## config.mk

```make
export PLATFORM = asap7
export DESIGN_NAME = uart_wishbone_bridge_flat
export DESIGN_NICKNAME = d
export VERILOG_FILES = /design/src/rtl/uart_wishbone_bridge_if.sv /design/src/rtl/uart_wishbone_bridge.sv /design/src/flat_wrapper.sv
export SDC_FILE = /design/constraint.sdc
export NUM_CORES = 1
export LEC_CHECK = 0
export ABC_AREA = 1
export BUFFER_PORTS_ARGS = -buffer_cell BUFx2_ASAP7_75t_R
export CELL_PAD_IN_SITES_DETAIL_PLACEMENT = 2
export CELL_PAD_IN_SITES_GLOBAL_PLACEMENT = 2
export CORE_UTILIZATION = 30
export CORNER = BC
export DETAILED_ROUTE_END_ITERATION = 8
export GPL_ROUTABILITY_DRIVEN = 1
export GPL_TIMING_DRIVEN = 0
export HOLD_SLACK_MARGIN = 3.0
export MAX_ROUTING_LAYER = M5
export PLACE_DENSITY = 0.64
export SLEW_MARGIN = 15
export SYNTH_ARGS = -nofsm -noshare
export SYNTH_HDL_FRONTEND = slang
export SYNTH_SLANG_ARGS = --single-unit
```

## constraint.sdc

```tcl
# times in ps, capacitances in fF
create_clock -name clk -period 280 [get_ports clk]
set_input_delay 42 -clock clk [delete_from_list [all_inputs] [get_ports clk]]
set_output_delay 42 -clock clk [all_outputs]
set_load 3 [all_outputs]
```

## src/rtl/uart_wishbone_bridge_if.sv

```systemverilog
// Wishbone bus bundle between the UART bridge (master) and the SoC interconnect (slave).
interface uart_wishbone_bridge_if;
  logic [29:0] wb_adr;
  logic [31:0] wb_dat_w;
  logic [31:0] wb_dat_r;
  logic [3:0]  wb_sel;
  logic        wb_cyc;
  logic        wb_stb;
  logic        wb_we;
  logic        wb_ack;

  modport master (output wb_adr, wb_dat_w, wb_sel, wb_cyc, wb_stb, wb_we,
                  input  wb_dat_r, wb_ack);
  modport slave  (input  wb_adr, wb_dat_w, wb_sel, wb_cyc, wb_stb, wb_we,
                  output wb_dat_r, wb_ack);
endinterface

```

## src/rtl/uart_wishbone_bridge.sv

```systemverilog
// UART command-packet receiver driving a single-word Wishbone master; read data goes back out on uart_tx.
module uart_wishbone_bridge #(
  parameter int CLK_DIV = 217,
  parameter int TIMEOUT = 1000000
) (
  input  logic clk,
  input  logic rst_n,
  input  logic uart_rx,
  output logic uart_tx,
  output logic busy,
  uart_wishbone_bridge_if.master wb
);
  localparam int CW = $clog2(CLK_DIV + 1);
  localparam int TW = $clog2(TIMEOUT + 1);
  localparam logic [CW-1:0] HALF = CW'(CLK_DIV / 2 - 1);
  localparam logic [CW-1:0] FULL = CW'(CLK_DIV - 1);
  localparam logic [TW-1:0] TMAX = TW'(TIMEOUT - 1);

  localparam logic [1:0] RX_IDLE = 2'd0, RX_START = 2'd1, RX_DATA = 2'd2, RX_STOP = 2'd3;
  localparam logic [2:0] S_IDLE = 3'd0, S_LEN = 3'd1, S_ADDR = 3'd2, S_WDATA = 3'd3,
                         S_WB_WRITE = 3'd4, S_WB_READ = 3'd5, S_TXDATA = 3'd6;

  logic          rx_s1_q, rx_s2_q, rx_valid_q, rx_ferr_q;
  logic [1:0]    rx_st_q;
  logic [CW-1:0] rx_cnt_q;
  logic [2:0]    rx_bit_q;
  logic [7:0]    rx_sh_q;

  always_ff @(posedge clk) begin
    if (!rst_n) begin
      rx_s1_q <= 1'b1; rx_s2_q <= 1'b1; rx_st_q <= RX_IDLE; rx_cnt_q <= '0;
      rx_bit_q <= '0; rx_sh_q <= '0; rx_valid_q <= 1'b0; rx_ferr_q <= 1'b0;
    end else begin
      rx_s1_q <= uart_rx;
      rx_s2_q <= rx_s1_q;
      rx_valid_q <= 1'b0;
      rx_ferr_q <= 1'b0;
      rx_cnt_q <= rx_cnt_q + CW'(1);
      case (rx_st_q)
        RX_IDLE: begin
          rx_cnt_q <= '0;
          if (!rx_s2_q) rx_st_q <= RX_START;
        end
        // Mid-start re-check rejects glitches shorter than half a bit.
        RX_START: if (rx_cnt_q == HALF) begin
          rx_cnt_q <= '0;
          rx_bit_q <= '0;
          rx_st_q  <= rx_s2_q ? RX_IDLE : RX_DATA;
        end
        RX_DATA: if (rx_cnt_q == FULL) begin
          rx_cnt_q <= '0;
          rx_sh_q  <= {rx_s2_q, rx_sh_q[7:1]};
          rx_bit_q <= rx_bit_q + 3'd1;
          if (rx_bit_q == 3'd7) rx_st_q <= RX_STOP;
        end
        default: if (rx_cnt_q == FULL) begin
          rx_cnt_q   <= '0;
          rx_valid_q <= rx_s2_q;
          rx_ferr_q  <= !rx_s2_q;
          rx_st_q    <= RX_IDLE;
        end
      endcase
    end
  end

  logic          tx_start, tx_done, tx_act_q;
  logic [7:0]    tx_byte;
  logic [9:0]    tx_sh_q;
  logic [3:0]    tx_bit_q;
  logic [CW-1:0] tx_cnt_q;

  // A new byte may be loaded in the last stop-bit cycle, so back-to-back bytes have no gap.
  assign tx_done = tx_act_q && (tx_bit_q == 4'd9) && (tx_cnt_q == FULL);
  assign uart_tx = tx_sh_q[0];

  always_ff @(posedge clk) begin
    if (!rst_n) begin
      tx_sh_q <= '1; tx_bit_q <= '0; tx_cnt_q <= '0; tx_act_q <= 1'b0;
    end else if (tx_start) begin
      tx_sh_q <= {1'b1, tx_byte, 1'b0}; tx_bit_q <= '0; tx_cnt_q <= '0; tx_act_q <= 1'b1;
    end else if (tx_act_q) begin
      if (tx_cnt_q == FULL) begin
        tx_cnt_q <= '0;
        tx_bit_q <= tx_bit_q + 4'd1;
        tx_sh_q  <= {1'b1, tx_sh_q[9:1]};
        if (tx_bit_q == 4'd9) tx_act_q <= 1'b0;
      end else begin
        tx_cnt_q <= tx_cnt_q + CW'(1);
      end
    end
  end

  logic [2:0]    st_q, st_d;
  logic          rd_q, rd_d, stb_q, stb_d, we_q, we_d;
  logic [7:0]    len_q, len_d, wcnt_q, wcnt_d;
  logic [1:0]    bidx_q, bidx_d;
  logic [23:0]   sh_q, sh_d;
  logic [31:0]   rdat_q, rdat_d, dat_w_q, dat_w_d;
  logic [29:0]   adr_q, adr_d;
  logic [TW-1:0] to_q, to_d;

  always_comb begin
    st_d = st_q; rd_d = rd_q; len_d = len_q; wcnt_d = wcnt_q; bidx_d = bidx_q;
    sh_d = sh_q; rdat_d = rdat_q; adr_d = adr_q; dat_w_d = dat_w_q;
    stb_d = stb_q; we_d = we_q; to_d = '0;
    tx_start = 1'b0;
    tx_byte  = rdat_q[31:24];
    case (st_q)
      S_IDLE: if (rx_valid_q && (rx_sh_q == 8'h01 || rx_sh_q == 8'h02)) begin
        st_d = S_LEN;
        rd_d = rx_sh_q[1];
      end
      S_LEN: if (rx_valid_q) begin
        len_d = rx_sh_q; bidx_d = 2'd0; st_d = S_ADDR;
      end
      S_ADDR, S_WDATA: if (rx_valid_q) begin
        sh_d   = {sh_q[15:0], rx_sh_q};
        bidx_d = bidx_q + 2'd1;
        if (bidx_q == 2'd3) begin
          if (st_q == S_ADDR) begin
            adr_d  = {sh_q[21:0], rx_sh_q};
            wcnt_d = '0;
            if (len_q == 8'd0) st_d = S_IDLE;
            else if (rd_q) begin st_d = S_WB_READ; stb_d = 1'b1; end
            else st_d = S_WDATA;
          end else begin
            dat_w_d = {sh_q, rx_sh_q}; stb_d = 1'b1; we_d = 1'b1; st_d = S_WB_WRITE;
          end
        end
      end
      S_WB_WRITE: if (wb.wb_ack) begin
        stb_d = 1'b0; we_d = 1'b0;
        adr_d = adr_q + 30'd1; wcnt_d = wcnt_q + 8'd1;
        st_d  = (wcnt_q + 8'd1 == len_q) ? S_IDLE : S_WDATA;
      end
      S_WB_READ: if (wb.wb_ack) begin
        stb_d = 1'b0; adr_d = adr_q + 30'd1; wcnt_d = wcnt_q + 8'd1;
        rdat_d = {wb.wb_dat_r[23:0], 8'h00};
        tx_start = 1'b1; tx_byte = wb.wb_dat_r[31:24];
        bidx_d = 2'd1; st_d = S_TXDATA;
      end
      // bidx counts bytes already started; wrapping to 0 means all four have gone out.
      S_TXDATA: if (tx_done) begin
        if (bidx_q != 2'd0) begin
          tx_start = 1'b1; rdat_d = {rdat_q[23:0], 8'h00}; bidx_d = bidx_q + 2'd1;
        end else if (wcnt_q == len_q) st_d = S_IDLE;
        else begin st_d = S_WB_READ; stb_d = 1'b1; end
      end
      default: st_d = S_IDLE;
    endcase
    if (st_q == S_LEN || st_q == S_ADDR || st_q == S_WDATA) begin
      if (!rx_valid_q) to_d = to_q + TW'(1);
      if (!rx_valid_q && (rx_ferr_q || to_q == TMAX)) st_d = S_IDLE;
    end
  end

  always_ff @(posedge clk) begin
    if (!rst_n) begin
      st_q <= S_IDLE; rd_q <= 1'b0; len_q <= '0; wcnt_q <= '0; bidx_q <= '0;
      sh_q <= '0; rdat_q <= '0; adr_q <= '0; dat_w_q <= '0;
      stb_q <= 1'b0; we_q <= 1'b0; to_q <= '0;
    end else begin
      st_q <= st_d; rd_q <= rd_d; len_q <= len_d; wcnt_q <= wcnt_d; bidx_q <= bidx_d;
      sh_q <= sh_d; rdat_q <= rdat_d; adr_q <= adr_d; dat_w_q <= dat_w_d;
      stb_q <= stb_d; we_q <= we_d; to_q <= to_d;
    end
  end

  assign busy        = (st_q != S_IDLE);
  assign wb.wb_cyc   = stb_q;
  assign wb.wb_stb   = stb_q;
  assign wb.wb_we    = we_q;
  assign wb.wb_sel   = {4{stb_q}};
  assign wb.wb_adr   = adr_q;
  assign wb.wb_dat_w = dat_w_q;
endmodule
```

## src/flat_wrapper.sv

```systemverilog
// flat-port wrapper written by rule: the top's interface ports become plain ports
module uart_wishbone_bridge_flat 
#(
  parameter int CLK_DIV = 217,
  parameter int TIMEOUT = 1000000
)
  (clk, rst_n, uart_rx, uart_tx, busy, wb_wb_adr, wb_wb_dat_w, wb_wb_sel, wb_wb_cyc, wb_wb_stb, wb_wb_we, wb_wb_dat_r, wb_wb_ack);
  uart_wishbone_bridge_if wb_i ();
  input  logic clk;
  input  logic rst_n;
  input  logic uart_rx;
  output logic uart_tx;
  output logic busy;
  output wire logic [$bits(wb_i.wb_adr)-1:0] wb_wb_adr;
  output wire logic [$bits(wb_i.wb_dat_w)-1:0] wb_wb_dat_w;
  output wire logic [$bits(wb_i.wb_sel)-1:0] wb_wb_sel;
  output wire logic [$bits(wb_i.wb_cyc)-1:0] wb_wb_cyc;
  output wire logic [$bits(wb_i.wb_stb)-1:0] wb_wb_stb;
  output wire logic [$bits(wb_i.wb_we)-1:0] wb_wb_we;
  input wire logic [$bits(wb_i.wb_dat_r)-1:0] wb_wb_dat_r;
  input wire logic [$bits(wb_i.wb_ack)-1:0] wb_wb_ack;
  assign wb_wb_adr = wb_i.wb_adr;
  assign wb_wb_dat_w = wb_i.wb_dat_w;
  assign wb_wb_sel = wb_i.wb_sel;
  assign wb_wb_cyc = wb_i.wb_cyc;
  assign wb_wb_stb = wb_i.wb_stb;
  assign wb_wb_we = wb_i.wb_we;
  assign wb_i.wb_dat_r = wb_wb_dat_r;
  assign wb_i.wb_ack = wb_wb_ack;
  uart_wishbone_bridge #(.CLK_DIV(CLK_DIV), .TIMEOUT(TIMEOUT)) u_core (.clk(clk), .rst_n(rst_n), .uart_rx(uart_rx), .uart_tx(uart_tx), .busy(busy), .wb(wb_i));
endmodule
```

==> summary.txt, run 1 <==
Die
  – Die Span Y: 24.67 µm
  – Die area: 608.4 µm²
  – Die X: 24.67 µm
  – Number of I/O pins: 107
  – Core footprint: 507.0 µm²
  – Starting Density: 0.3040
  – # rows: 83

Logic synthesis
  – Seq cells post-synth: 201
  – Cell Area, Synth: 154.1 µm²
  – Biggest area consumer among synthesized cells: DFFHQNx1
  – Synth top area cells: DFFHQNx1, NAND2x1, OA21x2
  – Syn_area_per_cell: 0.1233 µm²
  – Synth top area share: 0.3803
  – Main synth FF type: DFFHQNx1
  – Most common cell in the synthesized netlist: DFFHQNx1
  – Sequential share of the synthesized area: 0.3803
  – Gate Count Post-Synth: 1,250
  – List of most frequent post-synthesis cells: DFFHQNx1, INVx1, NAND2x1
  – Synth Warn #: 1
  – Async set or reset register ratio after synthesis: 0
  – Synth Net Count: 1,286
  – Yosys cell types: 36

STA
  – Tightest Pin Transition: 85.24 ps
  – Slew Limit Headroom: 0.7336
  – Max-slew violations: 0
  – Min cycle time layout: 267.3 ps
  – Layout Skew: 6.357 ps
  – Period utilization: 0.9548
  – Final setup vio count: 0
  – Final Hold Fails: 0
  – RSZ-0062 raised after global routing: no
  – FMAX: 3741 MHz
  – Fin worst setup slack: 12.67 ps
  – Total negative slack: 0 ps

Layout
  – Diodes inserted: 0
  – Post-layout util: 0.3407
  – Fraction of layout cells with a size suffix above 1: 0.3249
  – P&R area growth vs syn: 12.08%
  – FILL cells: 2,881
  – Nets: 1,417

Placement
  – Gpl congestion: 0.5964
  – Post-detail-place hpwl: 3.030 mm
  – Port bufs: 105
  – Place WS: -7.646 ps

Pwr
  – IR drop worst, VDD: 4.560 mV
  – Total power: 0.002105 W
  – Net Switching: 0.0004662 W
  – Share of total power in the clock network: 0.441
  – PwrDens: 12,180 mW/mm²
  – Internal Power: 0.001639 W
  – Comb pwr share: 0.041
  – Reg power frac: 0.518
  – LEAKAGE: 113.2 nW
  – Switching share of power: 0.2215

Outcome
  – Run status: complete, no violations

GRT
  – GRT Residual Overflow: 0
  – First-pass GRT wire length: 5.929 mm
  – Vias in the first global route: 10,660
  – Pin count of the biggest net entering global routing: 22
  – Total GRT Usage: 0.09979

Detailed routing
  – Via Count: 10,730
  – First-pass DRT Iterations: 4
  – Routed Antenna Nets: 0
  – Routed WL per cell: 2.516 µm
  – DRC viols: 0
  – Vias/cell: 6.907
  – Initial DRC count: 200
  – Post-Route WL: 3.910 mm

Setup path
  – WS Path Type: flop to flop
  – Worst EP required: 328 ps
  – Crit path largest cell delay: 53 ps
  – Critical path cell sequence: INVx3, NOR2x2, NAND2x2, NOR2x1, INVx2, NAND2x2, NOR2x2, INVx3, OAI22x1
  – Slowest cell on the critical path: DFFHQNx2
  – Worst r2r src: u_core.st_q[1]
  – R2r endpoint: u_core.rdat_q[26]
  – R2R depth: 9
  – Flop2flop setup slack: 13 ps
  – Crit path capture type: flop
  – Peak fanout along the critical path: 10
  – Crit path launch type: flop
  – Critical path arrival: 315 ps

Hold path
  – Worst Hold Depth: 3
  – Hold Path End: u_core.rx_s1_q
  – Hold Path Class: input port to flop
  – Critical hold path startpoint: uart_rx

Clocking
  – Clock Path Buffers: 3
  – CTS Buf Count: 14
  – TritonCTS sink count: 201
  – CTS tree: done
  – Clock-pin transition on the worst setup and hold timing paths: 12 ps
  – Htree depth: 1
  – Clock Latency Late Sink: 64 ps
  – Root Driver: BUFx8

Job
  – Max-Cap Viols: 0
[power groups by stage]
stage,Sequential (W),Clock (W),Combinational [W]
floorplan,0.00112,0,0.0000598
global placement,0.00112,0,0.0000845
detailed placement,0.00112,0,0.0000845
CTS,0.00109,0.000945,0.0000874
global route,0.00109,0.000976,0.0000912
finish,0.00109,0.000929,0.0000862
[final cells by class]
cell class | instances | area, µm² | share of cell area
multi-input cells | 806 | 82.68 | 0.4786
flip-flops and latches | 201 | 58.63 | 0.3394
repair buffers | 115 | 8.398 | 0.04862
inverters | 181 | 8.106 | 0.04693
clock buffers | 21 | 5.220 | 0.03022
well taps | 166 | 4.841 | 0.02802
plain buffers | 62 | 4.724 | 0.02735
clock inverters | 2 | 0.1458 | 0.0008440
[cell usage in the layout (no fill, tap or decap), drive strengths merged]
cell and count:
AND3 56, MAJ 1, BUF 198, OA211 43
AO21 89, OAI21 34, OAI22 9, AOI211 4
AND4 10, NOR2 119, AOI21 61, NAND3 20
OR2 17, OR3 7, OR4 10, NOR3 5
AOI221 5, OA31 1, OA21 116, XNOR2 9
AOI22 2, XOR2 15, OR5 2, DFFHQN 201
NAND2 141, INV 183, AO32 1, AND2 29
[state kept, by name, indices dropped and copies added (netlist names), 2 cells and up]
| register | count |
|---|---|
| u_core.rx_bit_q | 3 |
| u_core.wb.wb_adr | 30 |
| u_core.rx_cnt_q | 8 |
| u_core.rdat_q | 24 |
| u_core.rx_sh_q | 8 |
| u_core.tx_bit_q | 4 |
| u_core.wb.wb_dat_w | 32 |
| u_core.st_q | 3 |
| u_core.to_q | 20 |
| u_core.tx_sh_q | 9 |
| u_core.bidx_q | 2 |
| u_core.tx_cnt_q | 8 |
| u_core.wcnt_q | 8 |
| u_core.rx_st_q | 2 |
| u_core.sh_q | 24 |
| u_core.len_q | 8 |
[cells by family (layout without fill, tap and decap cells)]
| logic type | Yosys count | in the layout | share of synthesized area |
|---|---|---|---|
| XOR/XNOR | 24 | 24 | 0.02497 |
| adder cells (fa/ha/maj) | 1 | 1 | 0.0008514 |
| flip-flops | 201 | 201 | 0.3803 |
| AND/OR/NAND/NOR | 416 | 416 | 0.2551 |
| AO/OA/AOI/OAI | 365 | 365 | 0.2555 |
| buffers and inverters | 243 | 381 | 0.08325 |
[repair_timing]
action                                  4_1_cts  5_1_grt
setup buffers                                 0        1
hold buffers                                  9        0
pin swaps                                     0        1
endpoints found under the setup margin        2        3
gates resized for setup                       1        0
endpoints found under the hold margin         9        0
[how the worst max path moves through the flow]
stage	startpoint	endpoint	slack, ps	cells after the start
floorplan	u_core.st_q[1]	u_core.wb.wb_adr[10]	37	11
global placement	u_core.st_q[1]	u_core.wb.wb_adr[10]	-7	11
detailed placement	u_core.st_q[1]	u_core.wb.wb_adr[10]	-8	11
CTS	u_core.st_q[1]	u_core.wb.wb_adr[10]	1	11
global route	u_core.st_q[1]	u_core.rdat_q[25]	4	9
finish	u_core.st_q[1]	u_core.rdat_q[26]	13	9
[critical path, delay by kind of cell (launching register included)]
kind	cells	cell delay, ps
and+or+nand+nor	5	110
DFF	1	53
AOI/OAI and AO/OA	1	12
buffers and inverters	3	66
[layer usage]
layer	GRT usage	wire length (µm)	vias to the layer above
M4	0.01284	149	73
M6	-	0	0
M1	-	-	4345
M7	-	0	-
M2	0.1865	1797	6053
M3	0.1576	1885	263
M5	0.01378	79	0
[metrics by stage]
stage	cells	area (µm²)	hold slack (ps)
2_1_floorplan	1250	154.1	30.38
3_3_place_gp	1521	166.6	31.15
3_5_place_dp	1521	166.6	31.60
4_1_cts	1553	172.7	3.798
5_1_grt	1554	172.7	3.592
6_report	1554	172.7	5.845
(Power assumes the default switching activity.)
==> inputs of run 2 (changes only) <==
--- a/config.mk
+++ b/config.mk
@@ -7,6 +7,7 @@
 export LEC_CHECK = 0
 export ABC_AREA = 1
 export BUFFER_PORTS_ARGS = -buffer_cell BUFx2_ASAP7_75t_R
+export CAP_MARGIN = 0
 export CELL_PAD_IN_SITES_DETAIL_PLACEMENT = 2
 export CELL_PAD_IN_SITES_GLOBAL_PLACEMENT = 2
 export CORE_UTILIZATION = 30
@@ -16,7 +17,7 @@
 export GPL_TIMING_DRIVEN = 0
 export HOLD_SLACK_MARGIN = 3.0
 export MAX_ROUTING_LAYER = M5
-export PLACE_DENSITY = 0.64
+export PLACE_DENSITY_LB_ADDON = 0.1
 export SLEW_MARGIN = 15
 export SYNTH_ARGS = -nofsm -noshare
 export SYNTH_HDL_FRONTEND = slang
==> run 2 against run 1 <==
Non-clock buffer count rose by 3. First-iteration DRC count fell by 4.5%. Setup slack improved by 4.8 ps. Register-to-register slack improved by 5 ps. Sequential power barely moved. Largest cell class unchanged. Cell count rose by 0.26%.
==> summary.txt, run 2 (synthesis gave the netlist of run 1 again) <==
Clocking
  – CTS Buf Count: 14 (unchanged)
  – Clock-pin transition on the worst setup and hold timing paths: 13 ps (was 12 ps)
  – Root Driver: BUFx8 (unchanged)
  – Clock Latency Late Sink: 64 ps (about the same)
  – TritonCTS sink count: 201 (unchanged)
  – Clock Path Buffers: 3 (unchanged)
  – CTS tree: done (unchanged)
  – Htree depth: 1 (unchanged)

STA
  – FMAX: 3809 MHz (was 3741 MHz)
  – Max-slew violations: 0 (unchanged)
  – Layout Skew: 6.120 ps (was 6.357 ps)
  – RSZ-0062 raised after global routing: no (unchanged)
  – Min cycle time layout: 262.5 ps (was 267.3 ps)
  – Final Hold Fails: 0 (unchanged)
  – Tightest Pin Transition: 87.47 ps (was 85.24 ps)
  – Final setup vio count: 0 (unchanged)
  – Period utilization: 0.9377 (was 0.9548)
  – Slew Limit Headroom: 0.7266 (was 0.7336)
  – Hold Worst Slack: 6.879 ps (was 5.845 ps)

Setup path
  – WS Path Type: flop to flop (unchanged)
  – Worst r2r src: u_core.st_q[1] (unchanged)
  – Crit path capture type: flop (unchanged)
  – Worst EP required: 329 ps (was 328 ps)
  – Crit. Startpoint: u_core.st_q[1] (unchanged)
  – Crit path launch type: flop (unchanged)
  – Critical path arrival: 311 ps (was 315 ps)
  – Peak fanout along the critical path: 10 (unchanged)

GRT
  – Total GRT Usage: 0.1037 (was 0.09979)
  – Pin count of the biggest net entering global routing: 22 (unchanged)
  – GRT Residual Overflow: 0 (unchanged)
  – Vias in the first global route: 10,720 (was 10,660)
  – First-pass GRT wire length: 6.126 mm (was 5.929 mm)

Layout
  – Max FFs per register: 32 (unchanged)
  – Nets: 1,420 (was 1,417)
  – P&R area growth vs syn: 12.41% (was 12.08%)
  – Non-filler cells, final: 1,558 (was 1,554)
  – Commonest cells after routing, fill and taps aside: DFFHQNx1, INVx1, BUFx2 (unchanged)
  – Post-route cell area: 173.3 µm² (was 172.7 µm²)
  – Commonest non-fill, non-tap cell in the layout: DFFHQNx1 (unchanged)
  – Fraction of layout cells with a size suffix above 1: 0.3269 (was 0.3249)
  – FILL cells: 2,992 (was 2,881)
  – Diodes inserted: 0 (unchanged)

Die
  – Core footprint: 507.0 µm² (unchanged)
  – Number of I/O pins: 107 (unchanged)
  – Die X: 24.67 µm (unchanged)
  – Die Span Y: 24.67 µm (unchanged)
  – # rows: 83 (unchanged)
  – Die area: 608.4 µm² (unchanged)
  – Starting Density: 0.3040 (unchanged)

Detailed routing
  – Routed Antenna Nets: 0 (unchanged)
  – Post-Route WL: 4.030 mm (was 3.910 mm)
  – Vias/cell: 6.936 (was 6.907)
  – First-pass DRT Iterations: 3 (was 4)
  – Initial DRC count: 191 (was 200)
  – DRC viols: 0 (unchanged)
  – Via Count: 10,810 (was 10,730)
  – Routed WL per cell: 2.587 µm (was 2.516 µm)

Placement
  – Dpl cells: 1,521 (unchanged)
  – Post-detail-place hpwl: 3.106 mm (was 3.030 mm)
  – Gpl congestion: 0.5790 (was 0.5964)
  – Port bufs: 105 (unchanged)
  – Area of placed instances: 166.6 µm² (unchanged)

Outcome
  – Run status: complete, no violations (unchanged)

Hold path
  – Critical hold path startpoint: wb_wb_dat_r[13] (was uart_rx)
  – Hold Path Class: input port to flop (unchanged)

Pwr
  – LEAKAGE: 113.8 nW (was 113.2 nW)
  – IR drop worst, VDD: 4.558 mV (was 4.560 mV)
  – PwrDens: 12,340 mW/mm² (was 12,180 mW/mm²)
  – Total power: 0.002138 W (was 0.002105 W)

Job
  – Max-Cap Viols: 0 (unchanged)
-- run 2: changes by cell type in the layout (fill, tap and decap cells not counted) --
cell / change
BUFx3: +2
INVx5: +1
INVx3: -1
BUFx2: +1
BUFx12: +1
-- run 2: metrics by stage --
step | setup slack, ps | setup TNS, ps | utilization
after global placement | -6.115 | -6.115 | 0.3286
after global routing | 2.656 | 0 | 0.3417
final | 17.45 | 0 | 0.3417
after floorplan | 37.17 | 0 | -
after CTS | 0.8557 | 0 | 0.3410
after detailed placement | -5.266 | -5.266 | 0.3286
-- run 2: where the power goes --
| part | internal (W) | total, W | switching (W) |
|---|---|---|---|
| combinational | 0.0000374 | 0.0000866 | 0.0000491 |
| sequential | 0.00109 | 0.00109 | 0.00000325 |
| clock | 0.000540 | 0.000963 | 0.000423 |
| total | 0.00166 | 0.00214 | 0.000475 |
-- run 2: final cells by class --
| class | instances | area, µm² | share of cell area |
|---|---|---|---|
| plain buffers | 62 | 4.724 | 0.02727 |
| repair buffers | 118 | 8.646 | 0.04990 |
| inverters | 181 | 8.106 | 0.04679 |
| well taps | 166 | 4.841 | 0.02794 |
| multi-input cells | 806 | 82.68 | 0.4772 |
| clock inverters | 2 | 0.1750 | 0.001010 |
| flip-flops and latches | 201 | 58.63 | 0.3384 |
| clock buffers | 22 | 5.453 | 0.03147 |
-- run 2: metal layers --
layer / global-route usage / wire (µm)
M2: 0.1977 / 1884
M3: 0.1610 / 1918
M4: 0.01290 / 140
M5: 0.01444 / 86
M6: - / 0
M7: - / 0
-- run 2: worst paths after layout --
kind / end / slack [ps] / cells after the start
max: u_core.rdat_q[25] / 17 / 9
min: u_core.rdat_q[21] / 7 / 4
max reg2reg: u_core.rdat_q[25] / 17 / 9
min reg2reg: u_core.rx_s2_q / 31 / 1
-- run 2: worst max-delay path, cell delays in order, from the launching register on --
cell and delay, ps:
DFFHQNx2 49, INVx3 17, NOR2x2 14, NAND2x2 22, NOR2x1 21, INVx2 24
NAND2x2 22, NOR2x2 27, INVx3 23, OAI22x1 13
-- run 2: what timing repair did --
item	4_1_cts	5_1_grt
setup endpoints to repair	0	17
setup buffers	0	3
resized for setup	0	1
hold endpoints to repair	9	1
hold buffers	9	1
